`config.mk`:
```
export PLATFORM = asap7
export DESIGN_NAME = fetch_pc_unit
export DESIGN_NICKNAME = d
export VERILOG_FILES = /design/src/rtl/fetch_pkg.sv /design/src/rtl/fetch_pc_unit_next_pc_calc.sv /design/src/rtl/fetch_pc_unit.sv
export SDC_FILE = /design/constraint.sdc
export NUM_CORES = 1
export LEC_CHECK = 0
export ABC_AREA = 1
export BUFFER_PORTS_ARGS = -buffer_cell BUFx2_ASAP7_75t_R
export CORE_ASPECT_RATIO = 0.5
export CORE_MARGIN = 3
export CORE_UTILIZATION = 28
export CORNER = TC
export CTS_BUF_LIST = BUFx4_ASAP7_75t_R BUFx8_ASAP7_75t_R
export DETAILED_ROUTE_END_ITERATION = 6
export GPL_TIMING_DRIVEN = 0
export PLACE_DENSITY_LB_ADDON = 0.1
export SYNTH_ARGS = -nofsm -noshare
export SYNTH_HDL_FRONTEND = slang
export SYNTH_HIERARCHICAL = 1
export SYNTH_MINIMUM_KEEP_SIZE = 0
export SYNTH_SLANG_ARGS = --single-unit
```
`constraint.sdc`:
```
# times in ps, capacitances in fF
create_clock -name clk -period 1050 [get_ports clk]
set_input_delay 0 -clock clk [delete_from_list [all_inputs] [get_ports clk]]
set_output_delay 0 -clock clk [all_outputs]
set_load 1 [all_outputs]
```
`src/rtl/fetch_pkg.sv`:
```
// Shared types and constants for the fetch/PC stage.
package fetch_pkg;

    typedef enum logic [1:0] {
        BOOT   = 2'd0,
        RUN    = 2'd1,
        HALTED = 2'd2,
        TRAP   = 2'd3
    } fetch_state_t;

    typedef enum logic [1:0] {
        NONE         = 2'd0,
        MISALIGNED   = 2'd1,
        OUT_OF_RANGE = 2'd2
    } trap_cause_t;

    localparam int unsigned INSTR_BYTES = 4;

endpackage

```
`src/rtl/fetch_pc_unit_next_pc_calc.sv`:
```
// Combinational next-PC selection with alignment and ROM-range checks.
module next_pc_calc
    import fetch_pkg::*;
#(
    parameter int unsigned ADDR_WIDTH = 10
) (
    input  logic [31:0] pc,
    input  logic        redirect,
    input  logic [31:0] target,
    output logic [31:0] next_pc,
    output logic        misaligned,
    output logic        out_of_range
);

    logic [31:0] seq_pc;

    assign seq_pc = pc + 32'(INSTR_BYTES);

    // Range uses the full 32-bit value so aliasing above the ROM is caught.
    always_comb begin
        next_pc      = seq_pc;
        misaligned   = 1'b0;
        out_of_range = (seq_pc >> ADDR_WIDTH) != '0;
        if (redirect) begin
            next_pc      = target;
            misaligned   = target[1:0] != 2'b00;
            out_of_range = !misaligned && ((target >> ADDR_WIDTH) != '0);
        end
    end

endmodule

```
`src/rtl/fetch_pc_unit.sv`:
```
// PC register, fetch FSM and cycle/instret counters for the single-cycle RV32 core.
module fetch_pc_unit
    import fetch_pkg::*;
#(
    parameter int unsigned ADDR_WIDTH = 10,
    parameter logic [31:0] RESET_PC   = 32'h0000_0000
) (
    input  logic                  clk,
    input  logic                  rst,
    input  logic                  stall_i,
    input  logic                  redirect_valid_i,
    input  logic [31:0]           redirect_target_i,
    input  logic                  halt_i,
    output logic [ADDR_WIDTH-1:0] read_address_o,
    output logic [31:0]           pc_o,
    output logic [31:0]           pc_plus4_o,
    output logic                  instr_valid_o,
    output logic                  halted_o,
    output logic                  trap_o,
    output logic [1:0]            trap_cause_o,
    output logic [31:0]           cycle_count_o,
    output logic [31:0]           instret_o
);

    fetch_state_t state, state_next;
    trap_cause_t  cause, cause_next;
    logic [31:0]  pc, next_pc, cycle_count, instret;
    logic         misaligned, out_of_range;
    logic         pc_load, retire, cycle_inc;

    next_pc_calc #(.ADDR_WIDTH(ADDR_WIDTH)) u_next_pc_calc (
        .pc           (pc),
        .redirect     (redirect_valid_i),
        .target       (redirect_target_i),
        .next_pc      (next_pc),
        .misaligned   (misaligned),
        .out_of_range (out_of_range)
    );

    always_ff @(posedge clk or posedge rst) begin
        if (rst) state <= BOOT;
        else     state <= state_next;
    end

    always_comb begin
        state_next = state;
        cause_next = cause;
        pc_load    = 1'b0;
        retire     = 1'b0;
        cycle_inc  = 1'b0;
        case (state)
            BOOT: state_next = RUN;
            RUN: begin
                if (!stall_i) begin
                    cycle_inc = 1'b1;
                    if (halt_i) begin
                        state_next = HALTED;
                        retire     = 1'b1;
                    end else if (misaligned) begin
                        state_next = TRAP;
                        cause_next = MISALIGNED;
                    end else if (out_of_range) begin
                        state_next = TRAP;
                        cause_next = OUT_OF_RANGE;
                    end else begin
                        pc_load = 1'b1;
                        retire  = 1'b1;
                    end
                end
            end
            default: state_next = state;
        endcase
    end

    always_ff @(posedge clk or posedge rst) begin
        if (rst) begin
            pc          <= RESET_PC;
            cycle_count <= '0;
            instret     <= '0;
            cause       <= NONE;
        end else begin
            if (pc_load)   pc          <= next_pc;
            if (retire)    instret     <= instret + 32'd1;
            if (cycle_inc) cycle_count <= cycle_count + 32'd1;
            cause <= cause_next;
        end
    end

    always_comb begin
        instr_valid_o = state == RUN;
        halted_o      = state == HALTED;
        trap_o        = state == TRAP;
        trap_cause_o  = cause;
    end

    assign read_address_o = pc[ADDR_WIDTH-1:0];
    assign pc_o           = pc;
    assign pc_plus4_o     = pc + 32'(INSTR_BYTES);
    assign cycle_count_o  = cycle_count;
    assign instret_o      = instret;

endmodule

```
# ---- After elaboration in Yosys (flattened, before gate mapping)
# Cells that the tools add are included.
dict set report classes {
  bitwise_logic 2
  n_eq_ne 5
  addsub 3
  mux 20
  reduce_logical 10
}
# operator n
set ops {}
lappend ops {{32-bit by 1-bit adder with 32-bit output, second input constant} 2}
lappend ops {{32-bit nonzero test} 2}
lappend ops {{32-bit by 3-bit adder with 32-bit output, second input constant} 1}
lappend ops {{32-bit 2-to-1 mux} 1}
lappend ops {{1-bit 2-to-1 mux} 12}
lappend ops {{2-bit 2-to-1 mux} 6}
lappend ops {{2-bit nonzero test} 3}
lappend ops {{2-bit equality test, second input constant} 2}
lappend ops {{4-bit by 2-bit != test with 1-bit output, second input constant} 1}
lappend ops {{2-bit case mux with 2 select lines} 1}
lappend ops {{4-bit AND reduction} 1}
lappend ops {{3-bit AND reduction} 1}
lappend ops {{2-bit by 1-bit equality test with 1-bit output, second input constant} 1}
lappend ops {{2-bit zero test} 1}
lappend ops {{2-bit != test, second input constant} 1}
lappend ops {{1-bit inverter} 2}
lappend ops {{1-bit logical AND} 1}
lappend ops {{1-bit zero test} 1}
dict set report word_totals {
  wordCells 45
  out_inout_bits 143
  regBits 100
}

# ---- Longest topological paths before layout
# Gate-level depths: netlist of run 1.
dict set report depth {
  word_depth 9
  depth_mapped 21
}

# ---- Hierarchy
# The synthesis of run 1 kept the hierarchy.
# mod area_per_inst_um2 cells_each n_inst
set modules_own_cells {}
lappend modules_own_cells {fetch_pc_unit 98.692 734 1}
lappend modules_own_cells {next_pc_calc 25.369 255 1}

# ---- Worst setup path after synthesis of run 1
# Ideal clock, no wire load.
dict set report synth_path {
  kind {flip-flop to flip-flop}
  startpoint {reg pc[2] (netlist: pc_o[2])}
  endpoint {reg instret[26] (netlist: instret_o[26])}
  arrival_time_ps 496.2
  path_stages_with_launch 19
  n_path_buf 0
  period_less_slack_ps 515.1
  setup_slack_ps 534.9
  cell_sequence {DFFASRHQNx1 -> INVx1 -> NAND2x2 -> NOR2x2 -> NAND2x2 -> NOR2x1 -> XOR2x2 -> NOR2x1 -> NAND2x1 -> NOR3x1 -> NAND2x1 -> OAI21x1 -> NAND2x2 -> OA21x2 -> NOR2x2 -> NAND2x1 -> NOR2x1 -> AND2x2 -> XOR2x2}
}
dict set report synth_via {
  elab_chain_len 8
}
# item line
set synth_lines {}
lappend synth_lines {{from (decl)} fetch_pc_unit.sv:27} ;# logic [31:0] pc, next_pc, cycle_count, instret;
lappend synth_lines {{from (signal assigned)} fetch_pc_unit.sv:82} ;# if (pc_load) pc <= next_pc;
lappend synth_lines {{32-bit by 3-bit adder with 32-bit output} fetch_pc_unit_next_pc_calc.sv:17} ;# assign seq_pc = pc + 32'(INSTR_BYTES);
lappend synth_lines {{32-bit nonzero test} fetch_pc_unit_next_pc_calc.sv:23} ;# out_of_range = (seq_pc >> ADDR_WIDTH) != '0;
lappend synth_lines {{1-bit 2-to-1 mux} fetch_pc_unit_next_pc_calc.sv:24} ;# if (redirect) begin
lappend synth_lines {{named net out_of_range} fetch_pc_unit.sv:28} ;# logic misaligned, out_of_range;
lappend synth_lines {{1-bit 2-to-1 mux} fetch_pc_unit.sv:62} ;# end else if (out_of_range) begin
lappend synth_lines {{1-bit 2-to-1 mux} fetch_pc_unit.sv:59} ;# end else if (misaligned) begin
lappend synth_lines {{1-bit 2-to-1 mux} fetch_pc_unit.sv:56} ;# if (halt_i) begin
lappend synth_lines {{1-bit 2-to-1 mux} fetch_pc_unit.sv:54} ;# if (!stall_i) begin
lappend synth_lines {{1-bit 2-to-1 mux} fetch_pc_unit.sv:51} ;# case (state)
lappend synth_lines {{to (signal assigned)} fetch_pc_unit.sv:83} ;# if (retire) instret <= instret + 32'd1;
lappend synth_lines {{to (decl)} fetch_pc_unit.sv:27}
# The timed path passes the listed nets, and every way through them passes these cells.
# A chain may end at the register's enable or synchronous reset.

# ---- Worst setup path after layout of run 1
# Ends and elaborated chain as after synthesis.

==> results.yml, run 1 <==
power_and_ir_drop:
  power_density_nw_per_um2: 1251
  p_comb_share_pct: 11.4
  pwr-share-clk_pct: 44.8
  switchingPower_mw: 0.06388
  p_sw_share_pct: 33.26
  totalPowerFinal_mw: 0.1921
  ir_drop_mv: 0.6314
  power_leakage_nw: 149.4
  seqPwrFrac_pct: 43.8
  p_int_mw: 0.1281
final_layout:
  fillers: 2269
  final_util_pct: 35.46
  layout_commonest_cell: "BUFx2"
  syn_to_final_growth_pct: 23.78
  n_antenna_cell: 0
  finish.net_count: 1369
  drive_above_1_share_pct: 35.83
  mostFrequentLayoutCells: "BUFx2, NOR2x1, NAND2x1, INVx1"
sta:
  maxSlewViolCount: 0
  fmax_mhz: 1748
  rsz0062_at_grt: "no"
  final-setup-viol-count: 0
  tightest_slew_ps: 86.03
  hold_viol_final: 0
  min_period_ps: 572.2
  fin_skew_ps: 6.846
  final.setup.tns_ps: 0
  slew_headroom_pct: 73.11
  post-route-period-util_pct: 54.49
clock_network:
  cts_made_buffers: 9
  cts.clk_slew.worst_paths_ps: 21
  clock_sinks: 100
  cts.hold.buffers_added: 51
  post_cts.repair.setup_buffers: 0
  clock_latency_ps: 63
  clk_path_buf_depth: 2
  h-tree-depth: 3
  tritoncts: "built"
  cts-root-buf: "BUFx8"
  ctsResizeCount: 0
synthesis:
  yosys_warnings: 33
  synth_top_area_cell: "DFFASRHQNx1"
  synth_seq_cells: 100
  synth-seq-area-share_pct: 30.56
  yosys-top-cells-area: "DFFASRHQNx1, NOR2x1, NAND2x1"
  ys_types: 37
  synthDominantCellAreaShare_pct: 30.56
  synthCells: 989
  synth.avg_cell_area_um2: 0.1254
  netlist_area_um2: 124.1
routing:
  dr.pass1.iters: 4
  vias: 9372
  drt_iter0_markers: 106
  drc: 0
  vias_per_cell: 6.363
  routedWlPerCell_um: 2.497
  ant_nets: 0
  wl_um: 3678
global_route:
  grt_first_pass_wirelength_um: 5412
  overflow: 0
  grt_pass1_vias: 8933
  grt_usage_pct: 5.918
  grt_max_degree: 32
placement:
  dpl.hpwl_um: 3105
  routabilityCongestion: 0.5628
  portBuffers: 179
setup_path:
  crit_fanout: 10
  endpoint_kind: "flop"
  cp-start-kind: "flop"
  worstPathArrival_ps: 615
  path_class: "reg -> reg"
  required_ps: 1093
job:
  drv_cap: 0
floorplanning:
  dieHeight_um: 20.88
  die_w_um: 35.77
  pin_count: 180
  die_area_um2: 747.0
  num_rows: 54
  core_area_um2: 433.0
  start_util_pct: 28.65
hold_path:
  hold_path.class: "in -> reg"
status:
  status: "complete, no violations"
[per-stage QoR]
stage	hold WS [ps]	setup WS, ps	instances	instance area [um2]
after floorplan	-3.598	534.9	1088	128.4
after global placement	18.94	477.3	1403	145.4
after detailed placement	16.86	479.6	1406	146.4
after CTS	3.622	474.4	1473	153.6
after global routing	6.734	446.4	1473	153.6
final	10.11	477.8	1473	153.6
[cell type report]
class | count | area (um2) | share of cell area [%]
multi-input combinational | 698 | 75.51 | 49.17
sequential | 100 | 37.91 | 24.69
timing repair buffer | 233 | 17.73 | 11.55
inverter | 161 | 7.377 | 4.804
tie | 100 | 4.374 | 2.848
tap | 136 | 3.966 | 2.583
buffer | 29 | 3.251 | 2.117
clock inverter | 7 | 1.866 | 1.215
clock buffer | 9 | 1.575 | 1.025
[power groups by stage]
stage,combinational [mW],clock (mW),sequential (mW)
finish,0.0218,0.0861,0.0841
global route,0.0233,0.0926,0.0841
CTS,0.0221,0.0893,0.0842
detailed placement,0.0187,0,0.0869
global placement,0.0174,0,0.0876
floorplan,0.0120,0,0.0872
[cells by family (layout without fill, tap and decap cells)]
family          count (synthesis)  count (layout)  share of synthesized area (%)
buf+inv                       190             439                          8.544
xor+xnor                       88              88                          11.45
other cells                     1             100                        0.03526
flops                         100             100                          30.56
compound gates                111             111                          9.390
simple gates                  499             499                          40.03
[worst paths after layout]
check	startpoint	cells past startpoint	to	slack, ps
setup / recovery	pc_o[2]	18	instret_o[26]	478
hold / removal	redirect_valid_i	5	pc_o[31]	10
setup reg to reg	pc_o[2]	18	instret_o[26]	478
hold reg to reg	pc_o[28]	1	pc_o[28]	55
max in group asynchronous	rst	7	cycle_count_o[26]	970
min in group asynchronous	rst	6	instret_o[19]	12
[state kept, by name (all words and copies together) (netlist names)]
signal         flops
trap_cause_o       2
instret_o         32
cycle_count_o     32
pc_o              32
state              2
[worst max-delay path: stages, from the launching register on]
cell and delay, ps:
DFFASRHQNx1 78, INVx1 39, NAND2x2 36, NOR2x2 31, NAND2x2 39, NOR2x2 24
XOR2x2 39, NOR2x1 12, NAND2x1 17, NOR2x1 16, NAND3x1 17, OAI21x1 16
NAND2x2 17, OA21x2 28, NOR2x2 27, NAND2x1 22, NOR2x1 28, AND2x2 30
XOR2x2 32
[metal layers]
metal | GRT usage [%] | vias to the layer above | wire length [um]
M1 | - | 3592 | -
M5 | 2.233 | 0 | 240
M7 | 0 | - | 0
M6 | 0 | 0 | 0
M4 | 1.858 | 173 | 218
M3 | 12.13 | 410 | 1780
M2 | 12.49 | 5197 | 1438
[synth_stat cells]
master       count
NOR2x1         159
NAND3x1         25
AND2x4           2
BUFx3            1
INVx2           13
AO22x1           2
AND3x2           1
BUFx2           19
TIEHIx1          1
OR5x1            2
OR4x2            1
NOR2x2          14
BUFx12f          4
NAND3x2          2
AOI21x1         17
NOR3x2           2
NAND2x1        153
AND2x2          57
OA21x2           9
XOR2x2          75
INVx3            1
AOI22x1          1
AND3x1          26
XOR2x1           3
OAI21x1         40
NOR3x1          17
INVx1          145
OR4x1            6
XNOR2x1          3
XNOR2x2          7
NAND2x2         14
DFFASRHQNx1    100
INVx4            2
OR3x1            5
AND4x1          13
AO21x1          42
BUFx6f           5
(Power assumes the default switching activity.)
==> run 2: changes to the inputs <==
==> constraint.sdc (replaced) <==
# times in ps, capacitances in fF
create_clock -name clk -period 530 [get_ports clk]
set_input_delay 0 -clock clk [delete_from_list [all_inputs] [get_ports clk]]
set_output_delay 0 -clock clk [all_outputs]
set_load 1 [all_outputs]
==> run 2 against run 1 <==
Total power increased by 98%. Clock skew about the same. Register-to-register slack got worse by 450 ps. Die area unchanged. Largest cell class unchanged.
==> results.yml, run 2 (synthesis gave the netlist of run 1 again) <==
sta:
  maxSlewViolCount: 0
  final.setup.tns_ps: 0
  slew_headroom_pct: 72.82
  fmax_mhz: 1986
  fin_skew_ps: 6.799
  min_period_ps: 503.6
  hold_viol_final: 0
  holdWs_ps: 10.70
  setup_ws_ps: 26.38
  final-setup-viol-count: 0
  tightest_slew_ps: 86.97
  post-route-period-util_pct: 95.02
routing:
  drc: 0
  vias: 9505
  drt-m2-wl_um: 1461
  dr.max_layer_used: "M5"
  drt_iter0_markers: 133
  routedWlPerCell_um: 2.483
  wl_um: 3732
  m4_length_um: 228
  dr.pass1.iters: 4
  ant_nets: 0
  vias_per_cell: 6.324
  wl_m3_um: 1801
final_layout:
  drive_above_1_share_pct: 38.84
  final_cells: 1503
  final_util_pct: 36.19
  fillers: 2299
  syn_to_final_growth_pct: 26.32
  finish.net_count: 1399
  n_antenna_cell: 0
  mostFrequentLayoutCells: "BUFx2, NOR2x1, NAND2x1, INVx1"
  layout_commonest_cell: "BUFx2"
setup_path:
  critical_path.max_stage_delay_ps: 66
  path_class: "reg -> reg"
  critPathSlowestCell: "DFFASRHQNx1"
  required_ps: 573
  r2r_slack_ps: 26
  r2r-end: "instret_o[26]"
  reg2reg_depth: 18
  r2r-start: "pc_o[11]"
  crit_top_cell: "NAND2x1"
  crit_fanout: 8
  worstPathArrival_ps: 547
  crit_path_cell_trace: "INVx2, NAND2x1, NOR2x1, NAND2x1, NOR2x2, XOR2x2, NOR2x1, NAND2x1, NOR3x1, NAND2x1, OAI21x1, NAND2x2, OA21x2, NOR2x2, NAND2x2, NOR2x2, AND2x2, XOR2x2"
  endpoint_kind: "flop"
  cp-start-kind: "flop"
global_route:
  grt_max_degree: 32
  grt_usage_pct: 5.970
  grt_pass1_vias: 9084
  grt_first_pass_wirelength_um: 5464
  overflow: 0
clock_network:
  cts_made_buffers: 9
  h-tree-depth: 3
  clock_sinks: 100
  clock_latency_ps: 63
  cts-root-buf: "BUFx8"
  cts.clk_slew.worst_paths_ps: 22
  clk_path_buf_depth: 2
  tritoncts: "built"
power_and_ir_drop:
  power_leakage_nw: 156.7
  power_density_nw_per_um2: 2430
  ir_drop_mv: 1.251
hold_path:
  min_from: "redirect_valid_i"
  holdPathEnd: "pc_o[31]"
  hold_path.class: "in -> reg"
  whs_path_depth: 5
placement:
  post-place-ws_ps: -40.43
  routabilityCongestion: 0.5628
  dpl.hpwl_um: 3105
  dpl.cell_count: 1406
  portBuffers: 179
floorplanning:
  core_area_um2: 433.0
  dieHeight_um: 20.88
  die_w_um: 35.77
  pin_count: 180
  num_rows: 54
  start_util_pct: 28.65
  die_area_um2: 747.0
job:
  drv_cap: 0
status:
  status: "complete, no violations"
-- run 2: cell types whose count changed in the layout (fill, tap and decap cells not counted) --
cell,delta
NAND2x1,-4
NOR2x2,+1
NAND2x2,+4
INVx2,+17
BUFx3,+30
NOR2x1,-1
INVx1,-17
-- run 2: per-stage QoR --
step / instance area [um2] / power (mW)
floorplan: 128.4 / 0.1965
global placement: 145.4 / 0.2078
detailed placement: 146.4 / 0.2089
CTS: 155.7 / 0.3873
global route: 156.7 / 0.3963
finish: 156.7 / 0.3809
-- run 2: where the power goes --
part	internal [mW]	switching [mW]	leakage, nW
Clock	0.0694	0.102	3.34
Sequential	0.165	0.00131	18.2
Combinational	0.0190	0.0241	135
-- run 2: cell type report --
class                      instances  area, um2  area share [%]
clock buffer                       9      1.575           1.005
tap                              136      3.966           2.530
timing repair buffer             263      20.35           12.99
sequential                       100      37.91           24.19
clock inverter                     7      1.866           1.191
tie                              100      4.374           2.791
inverter                         161      7.625           4.866
buffer                            29      3.251           2.075
multi-input combinational        698      75.80           48.37
-- run 2: worst max path at each step --
stage / slack [ps] / from / cells after the start / endpoint
after floorplan: 15 / pc_o[2] / 18 / instret_o[26]
after global placement: -43 / pc_o[2] / 18 / instret_o[26]
after detailed placement: -40 / pc_o[2] / 18 / instret_o[26]
after CTS: 0.9 / pc_o[3] / 18 / instret_o[26]
after global routing: -0.3 / pc_o[4] / 18 / instret_o[26]
final: 26 / pc_o[11] / 18 / instret_o[26]
-- run 2: timing repair --
item | in CTS | in global routing
resized for setup | 15 | 7
endpoints found under the setup margin | 54 | 25
hold buffers | 51 | 0
setup buffers | 21 | 9
endpoints found under the hold margin | 111 | 0
pin swaps | 4 | 5
-- run 2: metal layers --
| metal | track usage, % | vias to the layer above |
|---|---|---|
| M7 | 0 | - |
| M3 | 12.30 | 406 |
| M5 | 2.206 | 0 |
| M6 | 0 | 0 |
| M2 | 12.58 | 5274 |
| M4 | 1.853 | 173 |
| M1 | - | 3652 |
-- run 2: critical path: cells and delay by family (launching register included) --
family	cells	cell delay, ps
AND/OR/NAND/NOR	13	275
AO/OA/AOI/OAI	2	43
XOR/XNOR	2	73
buffers and inverters	1	23
flip-flops	1	66
